==> src/rtl/fetch_queue_pkg.sv <==
// Shared pipeline constants for the RV32I front end: the reset PC, the
// canonical NOP, and the major opcodes the fetch/decode boundary refers to.
package fetch_queue_pkg;

  localparam int          DATAW_DEF = 32;
  localparam logic [31:0] BASE_ADDR = 32'h0100_0000;
  // addi x0, x0, 0
  localparam logic [31:0] NOP_INSTR = 32'h0000_0013;

  // RV32I major opcodes (instr[6:0])
  localparam logic [6:0] OPC_LUI    = 7'b0110111;
  localparam logic [6:0] OPC_AUIPC  = 7'b0010111;
  localparam logic [6:0] OPC_JAL    = 7'b1101111;
  localparam logic [6:0] OPC_JALR   = 7'b1100111;
  localparam logic [6:0] OPC_BRANCH = 7'b1100011;
  localparam logic [6:0] OPC_LOAD   = 7'b0000011;
  localparam logic [6:0] OPC_STORE  = 7'b0100011;
  localparam logic [6:0] OPC_OP_IMM = 7'b0010011;
  localparam logic [6:0] OPC_OP     = 7'b0110011;

  // Instructions are word aligned; drop the two low address bits.
  function automatic logic [31:0] align_word(input logic [31:0] addr);
    return {addr[31:2], 2'b00};
  endfunction

endpackage

==> src/rtl/fetch_fifo.sv <==
// Small synchronous FIFO holding {pc, instr} pairs between imemory and decode.
// flush empties the FIFO and wins over a push or pop in the same cycle.
// push into a full FIFO and pop from an empty FIFO are ignored.
module fetch_fifo #(
  parameter int WIDTH = 64,
  parameter int DEPTH = 4,
  parameter int PTRW  = $clog2(DEPTH)
) (
  input  logic             clock,
  input  logic             reset,
  input  logic             flush,
  input  logic             push,
  input  logic [WIDTH-1:0] push_data,
  input  logic             pop,
  output logic [WIDTH-1:0] pop_data,
  output logic             full,
  output logic             empty,
  output logic [PTRW:0]    count
);

  logic [WIDTH-1:0] mem [DEPTH];
  logic [PTRW-1:0]  rd_ptr;
  logic [PTRW-1:0]  wr_ptr;
  logic [PTRW:0]    count_q;
  logic             do_push;
  logic             do_pop;

  // Qualify requests against occupancy so the pointers can never overrun.
  always_comb begin
    do_push = push && !full;
    do_pop  = pop && !empty;
  end

  // Pointers and occupancy; DEPTH is a power of two so pointers wrap freely.
  always_ff @(posedge clock) begin
    if (reset || flush) begin
      rd_ptr  <= '0;
      wr_ptr  <= '0;
      count_q <= '0;
    end else begin
      if (do_push) wr_ptr <= wr_ptr + PTRW'(1);
      if (do_pop)  rd_ptr <= rd_ptr + PTRW'(1);
      case ({do_push, do_pop})
        2'b10:   count_q <= count_q + (PTRW+1)'(1);
        2'b01:   count_q <= count_q - (PTRW+1)'(1);
        default: count_q <= count_q;
      endcase
    end
  end

  // Storage needs no reset: an entry is only visible once count covers it.
  always_ff @(posedge clock) begin
    if (do_push && !flush && !reset) mem[wr_ptr] <= push_data;
  end

  // Head entry and status flags.
  always_comb begin
    pop_data = mem[rd_ptr];
    full     = (count_q == (PTRW+1)'(DEPTH));
    empty    = (count_q == '0);
    count    = count_q;
  end

endmodule

==> src/rtl/fetch_queue.sv <==
// Fetch stage: generates fetch PCs, issues 1-cycle-latency reads to imemory,
// buffers {pc, instr} in fetch_fifo and presents them to decode.
//
// Handshake: out_valid/out_instr/out_pc describe the FIFO head; a transfer
// happens on a clock edge where out_valid && out_ready are both 1, and the
// head is then popped. out_valid does not depend on out_ready. A redirect
// overrides everything in its cycle, including a handshake.
//
// Issue uses a credit check (occupied entries + outstanding request < DEPTH),
// so every issued read has a guaranteed FIFO slot when it returns. A pop in
// the same cycle is deliberately not credited to keep the path short.
module fetch_queue
  import fetch_queue_pkg::*;
#(
  parameter int               DATAW     = 32,
  parameter logic [DATAW-1:0] BASE_ADDR = fetch_queue_pkg::BASE_ADDR,
  parameter int               DEPTH     = 4,
  parameter int               PTRW      = $clog2(DEPTH)
) (
  input  logic             clock,
  input  logic             reset,
  output logic [DATAW-1:0] imem_addr,
  output logic             imem_enable,
  input  logic [DATAW-1:0] imem_rdata,
  input  logic             redirect_valid,
  input  logic [DATAW-1:0] redirect_pc,
  output logic             out_valid,
  input  logic             out_ready,
  output logic [DATAW-1:0] out_instr,
  output logic [DATAW-1:0] out_pc,
  output logic [PTRW:0]    count
);

  logic [DATAW-1:0]   fetch_pc;
  logic               inflight;
  logic [DATAW-1:0]   inflight_pc;

  logic [PTRW+1:0]    used_slots;
  logic               credit_ok;
  logic               issue;

  logic               fifo_push;
  logic               fifo_pop;
  logic [2*DATAW-1:0] fifo_wdata;
  logic [2*DATAW-1:0] fifo_head;
  logic               fifo_full;
  logic               fifo_empty;
  logic [PTRW:0]      fifo_count;

  // Credit check and read issue; no issue during reset or a redirect cycle.
  always_comb begin
    used_slots  = {1'b0, fifo_count} + (PTRW+2)'(inflight);
    credit_ok   = (used_slots < (PTRW+2)'(DEPTH));
    issue       = !reset && !redirect_valid && credit_ok;
    imem_enable = issue;
    imem_addr   = fetch_pc;
  end

  // Response capture and decode-side pop; a redirect drops both.
  always_comb begin
    fifo_push  = inflight && !redirect_valid && !fifo_full;
    fifo_wdata = {inflight_pc, imem_rdata};
    fifo_pop   = !fifo_empty && out_ready && !redirect_valid;
  end

  fetch_fifo #(
    .WIDTH (2*DATAW),
    .DEPTH (DEPTH),
    .PTRW  (PTRW)
  ) u_fifo (
    .clock     (clock),
    .reset     (reset),
    .flush     (redirect_valid),
    .push      (fifo_push),
    .push_data (fifo_wdata),
    .pop       (fifo_pop),
    .pop_data  (fifo_head),
    .full      (fifo_full),
    .empty     (fifo_empty),
    .count     (fifo_count)
  );

  // PC generation and outstanding-request tracking; redirect has priority.
  always_ff @(posedge clock) begin
    if (reset) begin
      fetch_pc    <= BASE_ADDR;
      inflight    <= 1'b0;
      inflight_pc <= '0;
    end else if (redirect_valid) begin
      fetch_pc    <= {redirect_pc[DATAW-1:2], 2'b00};
      inflight    <= 1'b0;
    end else if (issue) begin
      fetch_pc    <= fetch_pc + DATAW'(4);
      inflight    <= 1'b1;
      inflight_pc <= fetch_pc;
    end else begin
      inflight    <= 1'b0;
    end
  end

  // Decode-facing outputs: head entry, or NOP/0 when the FIFO is empty.
  always_comb begin
    out_valid = !fifo_empty;
    out_instr = out_valid ? fifo_head[DATAW-1:0]       : DATAW'(NOP_INSTR);
    out_pc    = out_valid ? fifo_head[2*DATAW-1:DATAW] : '0;
    count     = fifo_count;
  end

endmodule

==> config.mk <==
export PLATFORM = ihp-sg13g2
export DESIGN_NAME = fetch_queue
export DESIGN_NICKNAME = d
export VERILOG_FILES = /design/src/rtl/fetch_queue_pkg.sv /design/src/rtl/fetch_fifo.sv /design/src/rtl/fetch_queue.sv
export SDC_FILE = /design/constraint.sdc
export NUM_CORES = 1
export LEC_CHECK = 0
export ABC_CLOCK_PERIOD_IN_PS = 5500
export BUFFER_PORTS_ARGS = -buffer_cell sg13g2_buf_2
export CAP_MARGIN = 20
export CORE_ASPECT_RATIO = 0.6
export CORE_UTILIZATION = 55
export DETAILED_ROUTE_END_ITERATION = 6
export PLACE_DENSITY = 0.87
export SLEW_MARGIN = 15
export SYNTH_ARGS = -nofsm -noshare
export SYNTH_HDL_FRONTEND = slang
export SYNTH_HIERARCHICAL = 1
export SYNTH_SLANG_ARGS = --single-unit
export TNS_END_PERCENT = 10
==> constraint.sdc <==
create_clock -name clock -period 5.5 [get_ports clock]
set_input_delay 1.1 -clock clock [delete_from_list [all_inputs] [get_ports clock]]
set_output_delay 1.1 -clock clock [all_outputs]
set_load 0.01 [all_outputs]
==> metrics, run 1 <==
yosys synthesis warning count 4; Pwr per Cell Area 172 mW/mm2; Initial Utilization 55.8%; Vias 10087; PortBufs 164; final-report hold violation count 0; worst-case vdd ir drop 1510 uV; Via density 5.84; Detailed Route WL 51.3 mm; diode count 0; Die X 328 um; gpl congestion 0.488; status completed; share of layout cells above drive strength 1 13.6%; Area contributors post-synth dfrbpq_1 56%, mux2_1 17%, mux4_1 8.6%; Least-Margin Pin Slew 502 ps; count of final max-slew check failures 0; pins over their fanout limit 0; Well Taps 0; Setup TNS Final 0 ps; Iteration-0 DRC Markers 496; clk root buf buf_16; worst skew pair latency 270 ps; CTS resizes 0; Min-Delay Path Class flop to flop; Critical Path Sink Type output port; slew margin rel. 80.0%; Seq/Total Area, Yosys 56.2%; global-route usage over all layers 9.65%; largest net degree at the start of global routing 9; clock buffer depth 3; core area 0.0509 mm2; Final Non-Filler Cells 1727; grt total ovfl 0; Seq cells post-synth 326; Peak Freq 0.305 GHz; DP Area 0.0316 mm2; Die H 211 um; CP startpoint kind input pin; Leak 1280 nW; DR pass1 iterations 4; fin area 0.0342 mm2; num ports 169; Final Setup Violations 0; Synth area leader dfrbpq_1; max_cap viols 0; Synth Instances 1148; Final #Nets 1789; die area 0.0693 mm2; minimum clock period 3280 ps; CP Class input pin to output port; period utilization 59.7%; Worst Path Max Fanout 8; RSZ-0062 raised after global routing no; clock-pin transition on the worst setup and hold timing paths 20 ps; number of fill cells 2206; Post-Syn Area 0.0284 mm2; cell total after placement 1669; Synth cell types 41; clock sinks 326; hold-fix buffers at CTS 0; DRC violations left 0; clock skew 6.13 ps; total CTS buffers 50; Post-Syn Area per Cell 24.7 um2; initial antenna violation count 0; row cnt 46; vias in the first global route 11025; top-area cell type share of the netlist area 56.2%; DR WL/cell 29.7 um; Max H-tree Level 3; # Post-CTS Setup Buffers 0; post-route ant nets 0; detailed placer's ending HPWL 38.6 mm; area grow syn2layout 20.5%; Critical Path RT 4400 ps; Data arrival, critical path 2180 ps; first-pass GRT wire length 79.8 mm; CTS tree built
==> cell usage after synthesis (all sizes together) <==
master	instances
a21o	3
buf	87
nand3b	2
and4	7
nor3	8
nand2	90
nor2b	75
a22oi	18
a21oi	60
or3	3
nor4	6
tielo	1
a221oi	1
nand2b	5
xor2	13
mux4	64
o21ai	23
mux2	263
nand4	10
or2	14
inv	14
and2	8
tiehi	2
and3	5
nor2	20
xnor2	4
dfrbpq	326
or4	1
nand3	15
==> cell type report <==
type                            instances  area (um2)  area share, %
Sequential cell                       326       16000           46.7
Multi-Input combinational cell        718       10800           31.7
Clock buffer                           57        2590           7.55
Tie cell                              336        2440           7.13
Timing Repair Buffer                  275        2300           6.71
Inverter                               14        81.6          0.239
Clock inverter                          1        7.26         0.0212
==> power breakdown <==
group          internal, W  switching, W  total, W
Combinational     0.000157      0.000115  0.000272
Clock              0.00151      0.000723   0.00223
Sequential         0.00334     0.0000488   0.00339
Total              0.00500      0.000886   0.00589
==> per-layer routing <==
layer,vias up,part of all wire [%],global-route usage (%),wire length [um]
Metal5,-,0,0,0
Metal4,0,1.6,0.00616,826
Metal3,192,44,15.8,22700
Metal2,4642,54,23.5,27700
Metal1,5253,-,-,-
==> cell families (layout without fill, tap and decap cells) <==
kind of cell	after synthesis	count (layout)	synth area share [%]
buffers and inverters	101	347	5.52
and+or+nand+nor	269	269	8.37
xor gates and xnor gates	17	17	0.869
other	3	336	0.0767
DFF	326	326	56.2
muxes	327	327	25.4
AOI/OAI and AO/OA	105	105	3.52
==> worst max-delay path, cell delays in order <==
cell and delay (ps):
buf_2 70, buf_1 130, buf_1 140, nor3_1 250, nand2_1 310, inv_4 70
buf_2 100
==> layout by cell type (no fill, tap or decap), types with 20 or more instances in the layout <==
master    netlist  routed
dfrbpq_1      326     326
tiehi           2     326
mux2_1        259     259
buf_2          20     166
buf_1          32     109
nand2_1        90      90
nor2b_1        75      75
mux4_1         64      64
a21oi_1        60      60
buf_16         13      57
o21ai_1        23      23
nor2_1         20      20
==> stage by stage <==
step           worst slack [ps]  hold WS (ps)  utilization, %  power [W]
6_report                   2220           315            67.2    0.00589
5_1_grt                    2090           322            67.2    0.00602
4_1_cts                    2230           318            67.2    0.00590
3_5_place_dp               2210           309            62.1    0.00367
3_3_place_gp               2230           308            62.1    0.00366
2_1_floorplan              2690           299               -    0.00359
==> sequential cells by signal, indices dropped and copies added (netlist names), named ones only <==
register	flops
u_fifo/mem	256
imem_addr	30
inflight_pc	30
u_fifo/count	3
u_fifo/rd_ptr	2
u_fifo/wr_ptr	2
inflight	1
==> path summary, 6_finish.rpt <==
kind | startpoint | to | slack, ps | cells after the start
max | redirect_valid | imem_enable | 2220 | 7
min | u_fifo/mem[2][1]$_DFFE_PP_ | u_fifo/mem[2][1]$_DFFE_PP_ | 310 | 1
max reg2reg | u_fifo/count[0]$_SDFFE_PP0P_ | u_fifo/mem[3][29]$_DFFE_PP_ | 2890 | 11
min reg2reg | u_fifo/mem[2][1]$_DFFE_PP_ | u_fifo/mem[2][1]$_DFFE_PP_ | 310 | 1
Note: power is estimated with default switching activity, not from simulation.
==> run 2: changes to the inputs <==
- ABC_CLOCK_PERIOD_IN_PS: 5500 -> 2670
- CORE_UTILIZATION: 55 -> 53
- clock period: 5.5 -> 2.67 ns (I/O delays scaled with it)
==> metrics, run 2 (synthesized netlist as in run 1, its figures left out) <==
Via density 5.80 (-0.62%); vias in the first global route 11057 (+0.29%); Largest Register u_fifo/mem; worst skew pair latency 270 ps (about the same); max_cap viols 0 (unchanged); combinational power share 4.6% (about the same); status completed; period utilization 83.2%; clk root buf buf_16; hold endpoint inflight_pc[5]$_SDFFE_PP0P_; Die H 214 um (+1.6%); routed length on Metal3 22.8 mm (+0.38%); Die X 334 um (+1.7%); Power Internal 0.0103 W (+110%); share of layout cells above drive strength 1 14.4% (+0.80 points); Critical Path Sink Type output port; first-pass GRT wire length 80.2 mm (+0.42%); initial antenna violation count 0 (unchanged); CTS resizes 0 (unchanged); switching share of power 15.0% (-0.055 points); grt total ovfl 0 (unchanged); reg-to-reg endpoint u_fifo/mem[0][41]$_DFFE_PP_; slew margin rel. 74.5% (-5.5 points); PortBufs 164 (unchanged); Final Non-Filler Cells 1742 (+0.87%); CTS tree built; RSZ-0062 raised after global routing no; Slowest-stage cell, CP nor3_1; Metal4 WL 969 um (+17%); number of fill cells 2341 (+6.1%); total CTS buffers 50 (unchanged); Detailed Route WL 52.0 mm (+1.5%); Peak Freq 0.450 GHz; Least-Margin Pin Slew 641 ps (+139 ps); largest net degree at the start of global routing 9 (unchanged); Iteration-0 DRC Markers 523 (+5.4%); Final Hold Slack 310 ps (-4.96 ps); Sequential cell area 0.0160 mm2 (unchanged); clock group share of total power 37.8% (about the same); pins over their fanout limit 0 (unchanged); clock buffer depth 3 (unchanged); global-route usage over all layers 9.47% (-0.18 points); crit-path max cell delay 530 ps (+220 ps); reg2reg setup slack 550 ps (-2340 ps); Crit path top cell by count buf_1; area grow syn2layout 21.2%; CP startpoint kind flop; cell total after placement 1684 (+0.90%); DR WL/cell 29.9 um (+0.60%); hold-fix buffers at CTS 0 (unchanged); multi-input combinational cell area 0.0108 mm2 (unchanged); clock sinks 326 (unchanged); Final #Nets 1804 (+0.84%); Initial Utilization 53.5% (-2.2 points); Data arrival, critical path 1690 ps (-490 ps); clock skew 5.52 ps (-0.614 ps); DRC violations left 0 (unchanged); crit-path cells buf_1, nor3_1, buf_8, buf_1, nor2b_1, buf_2; diode count 0 (unchanged); DR pass1 iterations 4 (unchanged); post-route ant nets 0 (unchanged); num ports 169 (unchanged); Vias 10112 (+0.25%); CP Class flop to output port; minimum clock period 2220 ps; Final Setup Violations 0 (unchanged); Worst Path Max Fanout 8 (unchanged); # Post-CTS Setup Buffers 0 (unchanged); row cnt 47 (+2.2%); Max H-tree Level 3 (unchanged); Hold Path Stages 2 (+1); clock-pin transition on the worst setup and hold timing paths 30 ps (about the same); Pwr per Cell Area 352 mW/mm2 (+100%); Well Taps 0 (unchanged); Setup TNS Final 0 ps (unchanged); max reg flops 256 (unchanged); switching power 0.00182 W (+110%); final-report hold violation count 0 (unchanged); gpl congestion 0.485 (-0.74%); cell count of the worst reg-to-reg path 10 (-1); Worst R2R Start u_fifo/count[2]$_SDFFE_PP0P_; Critical Path RT 2140 ps (-2260 ps); Min-Delay Path Class flop to flop; Tot Pwr 0.0121 W (+110%); power share of the sequential group 57.6% (about the same); Metal2 Wirelength 28.2 mm (+1.8%); Leak 1410 nW (+10%); count of final max-slew check failures 0 (unchanged); most frequent cells in the layout 326 x dfrbpq_1, 326 x tiehi, 259 x mux2_1, 177 x buf_2, 108 x buf_1; worst-case vdd ir drop 5840 uV (+290%); HP Start imem_addr[5]$_SDFFE_PP0P_; core area 0.0530 mm2 (+4.2%); detailed placer's ending HPWL 39.5 mm (+2.3%); die area 0.0716 mm2 (+3.3%)
==> run 2: stage by stage <==
step / cell area [um2] / utilization [%] / worst slack, ps
after floorplan: 30800 / - / 644
after global routing: 34400 / 64.9 / 250
final: 34400 / 64.9 / 449
after CTS: 34400 / 64.9 / 365
after global placement: 31800 / 60.0 / 442
after detailed placement: 31800 / 60.0 / 418
==> run 2: worst max-delay path by stage <==
stage                                             from                          end  cells past startpoint
after floorplan                         redirect_valid  u_fifo/mem[0][34]$_DFFE_PP_                      9
after global placement                  redirect_valid  u_fifo/mem[0][44]$_DFFE_PP_                      8
after detailed placement                redirect_valid  u_fifo/mem[0][48]$_DFFE_PP_                      8
after CTS                 u_fifo/count[0]$_SDFFE_PP0P_                    out_pc[0]                      6
after global routing      u_fifo/count[0]$_SDFFE_PP0P_                    out_pc[0]                      6
final                     u_fifo/count[0]$_SDFFE_PP0P_                out_instr[28]                      6
==> run 2: layout make-up <==
type	count	area share (%)
timing repair buffer	290	7.26
clock inverter	1	0.0211
multi-input combinational	718	31.5
clock buffer	57	7.51
inverter	14	0.237
tie	336	7.08
sequential	326	46.4
==> run 2: routing by layer <==
metal / GRT usage [%] / vias up / part of all wire [%]
Metal4: 0.0304 / 3 / 1.9
Metal1: - / 5289 / -
Metal5: 0 / - / 0.033
Metal2: 23.5 / 4601 / 54
Metal3: 15.3 / 219 / 44
==> run 2: power groups by stage <==
stage               Combinational (W)  Sequential (W)  Clock (W)
floorplan                    0.000411         0.00699          0
global placement             0.000532         0.00702          0
detailed placement           0.000545         0.00703          0
CTS                          0.000553         0.00698    0.00463
global route                 0.000611         0.00699    0.00480
finish                       0.000562         0.00698    0.00458
==> run 2: critical path: cells and delay by family, from the launching register on <==
| family | cells | cell delay (ps) |
|---|---|---|
| buf+inv | 4 | 650 |
| flops | 1 | 170 |
| simple gates | 2 | 600 |
==> run 3: changes to the inputs <==
- ABC_CLOCK_PERIOD_IN_PS: 2670 -> 2000
- clock period: 2.67 -> 2 ns (I/O delays scaled with it)
==> metrics, run 3 (synthesized netlist as in run 1, its figures left out) <==
status completed; post-route ant nets 0 (unchanged); crit-path leading delay family buffers and inverters; first-pass GRT wire length 79.9 mm (-0.40%); largest net degree at the start of global routing 9 (unchanged); Least-Margin Pin Slew 376 ps (-264 ps); crit path buf inv count 3 (-1); hold-fix buffers at CTS 0 (unchanged); number of fill cells 2297 (-1.9%); slew margin rel. 85.0% (+11 points); clk root buf buf_16; Detailed Route WL 51.5 mm (-1.0%); Pwr per Cell Area 466 mW/mm2 (+32%); row cnt 47 (unchanged); max_cap viols 0 (unchanged); reg2reg setup slack 270 ps (-280 ps); Initial Utilization 53.5% (unchanged); DRC violations left 0 (unchanged); worst-case vdd ir drop 5770 uV (-1.3%); Worst Path Max Fanout 6 (-2); clock-pin transition on the worst setup and hold timing paths 20 ps (about the same); Setup TNS Final 0 ps (unchanged); Util after Layout 65.4% (+0.53 points); Max H-tree Level 3 (unchanged); Via density 5.81 (about the same); area grow syn2layout 22.2%; PortBufs 164 (unchanged); total CTS buffers 50 (unchanged); Tot Pwr 0.0162 W (+33%); gpl congestion 0.486 (+0.14%); CP startpoint kind flop; RSZ-0062 raised after global routing no; cell count of the worst reg-to-reg path 8 (-2); CTS tree built; max reg flops 256 (unchanged); final worst slack 126 ps (-322 ps); pins over their fanout limit 0 (unchanged); most frequent cells in the layout 326 x dfrbpq_1, 326 x tiehi, 259 x mux2_1, 192 x buf_2, 90 x nand2_1; Final Setup Violations 0 (unchanged); Peak Freq 0.534 GHz; # Post-CTS Setup Buffers 0 (unchanged); count of final max-slew check failures 0 (unchanged); share of layout cells above drive strength 1 15.9% (+1.5 points); Slowest-stage cell, CP dfrbpq_1; minimum clock period 1870 ps; Final #Nets 1812 (+0.44%); DR WL/cell 29.4 um (-1.5%); hold endpoint imem_addr[16]$_SDFFE_PP0P_; die area 0.0716 mm2 (unchanged); worst skew pair latency 270 ps (about the same); reg-to-reg endpoint u_fifo/mem[2][9]$_DFFE_PP_; core area 0.0530 mm2 (unchanged); CTS resizes 0 (unchanged); Iteration-0 DRC Markers 543 (+3.8%); Largest Register u_fifo/mem; clock skew 7.90 ps (+2.38 ps); Critical Path Sink Type output port; grt total ovfl 0 (unchanged); Sequential cell area 0.0160 mm2 (unchanged); Vias 10161 (+0.48%); Hold Path Stages 3 (+1); global-route usage over all layers 9.39% (-0.082 points); Final Hold Slack 307 ps (-3.11 ps); multi-input combinational cell area 0.0108 mm2 (unchanged); Worst R2R Start u_fifo/count[2]$_SDFFE_PP0P_; HP Start redirect_pc[16]; CP Class flop to output port; period utilization 93.7%; Leak 1410 nW (about the same); clock buffer depth 3 (unchanged); Die H 214 um (unchanged); initial antenna violation count 0 (unchanged); detailed placer's ending HPWL 39.5 mm (-0.18%); Min-Delay Path Class input pin to flop; DR pass1 iterations 5 (+1); vias in the first global route 11062 (+0.045%); final-report hold violation count 0 (unchanged); Crit path top cell by count buf_2; crit-path cells buf_2, buf_2, mux4_1, nor2b_1, buf_2; Well Taps 0 (unchanged); Data arrival, critical path 1470 ps (-220 ps); num ports 169 (unchanged); diode count 0 (unchanged); Die X 334 um (unchanged); crit-path max cell delay 300 ps (-230 ps); clock sinks 326 (unchanged); Critical Path RT 1600 ps (-540 ps); pre-CTS WS 151 ps (-267 ps)
==> run 3: changes by cell type in the layout (fill, tap and decap cells not counted), sizes merged <==
cell and delta:
buf +8
==> run 3: layout make-up <==
cell class	count	share of cell area, %
Clock buffer	57	7.45
Clock inverter	1	0.0209
Inverter	14	0.235
Multi-Input combinational cell	718	31.2
Sequential cell	326	46.0
Tie cell	336	7.03
Timing Repair Buffer	298	8.00
==> run 3: worst reg2reg max path, delay by kind of cell (launching register included) <==
family	cells	stage delay [ps]
simple gates	4	700
flops	1	230
compound gates	1	200
mux	1	170
buf+inv	2	310
==> run 3: through the flow <==
stage,area (um2),instances
floorplan,30800,1481
global placement,32100,1691
detailed placement,32100,1692
CTS,34700,1750
global route,34700,1750
finish,34700,1750
==> run 3: worst max path at each step <==
| stage | endpoint | slack [ps] | depth (start not counted) |
|---|---|---|---|
| finish | out_instr[27] | 130 | 5 |
| global route | out_instr[27] | 20 | 5 |
| CTS | out_instr[27] | 70 | 5 |
| detailed placement | u_fifo/mem[2][9]$_DFFE_PP_ | 150 | 7 |
| global placement | u_fifo/mem[2][5]$_DFFE_PP_ | 210 | 7 |
| floorplan | u_fifo/mem[0][34]$_DFFE_PP_ | 110 | 9 |
==> run 3: per-layer routing <==
| metal | global-route usage (%) | vias to the layer above | routed length [um] |
|---|---|---|---|
| Metal5 | 0 | - | 117 |
| Metal4 | 0 | 12 | 969 |
| Metal3 | 15.1 | 230 | 22300 |
| Metal2 | 23.3 | 4624 | 28100 |
| Metal1 | - | 5295 | - |
==> run 3: power by group <==
part	internal (W)	switching, W	total, W
logic	0.000437	0.000314	0.000751
clock network	0.00414	0.00197	0.00611
registers	0.00918	0.000138	0.00932
total	0.0138	0.00242	0.0162
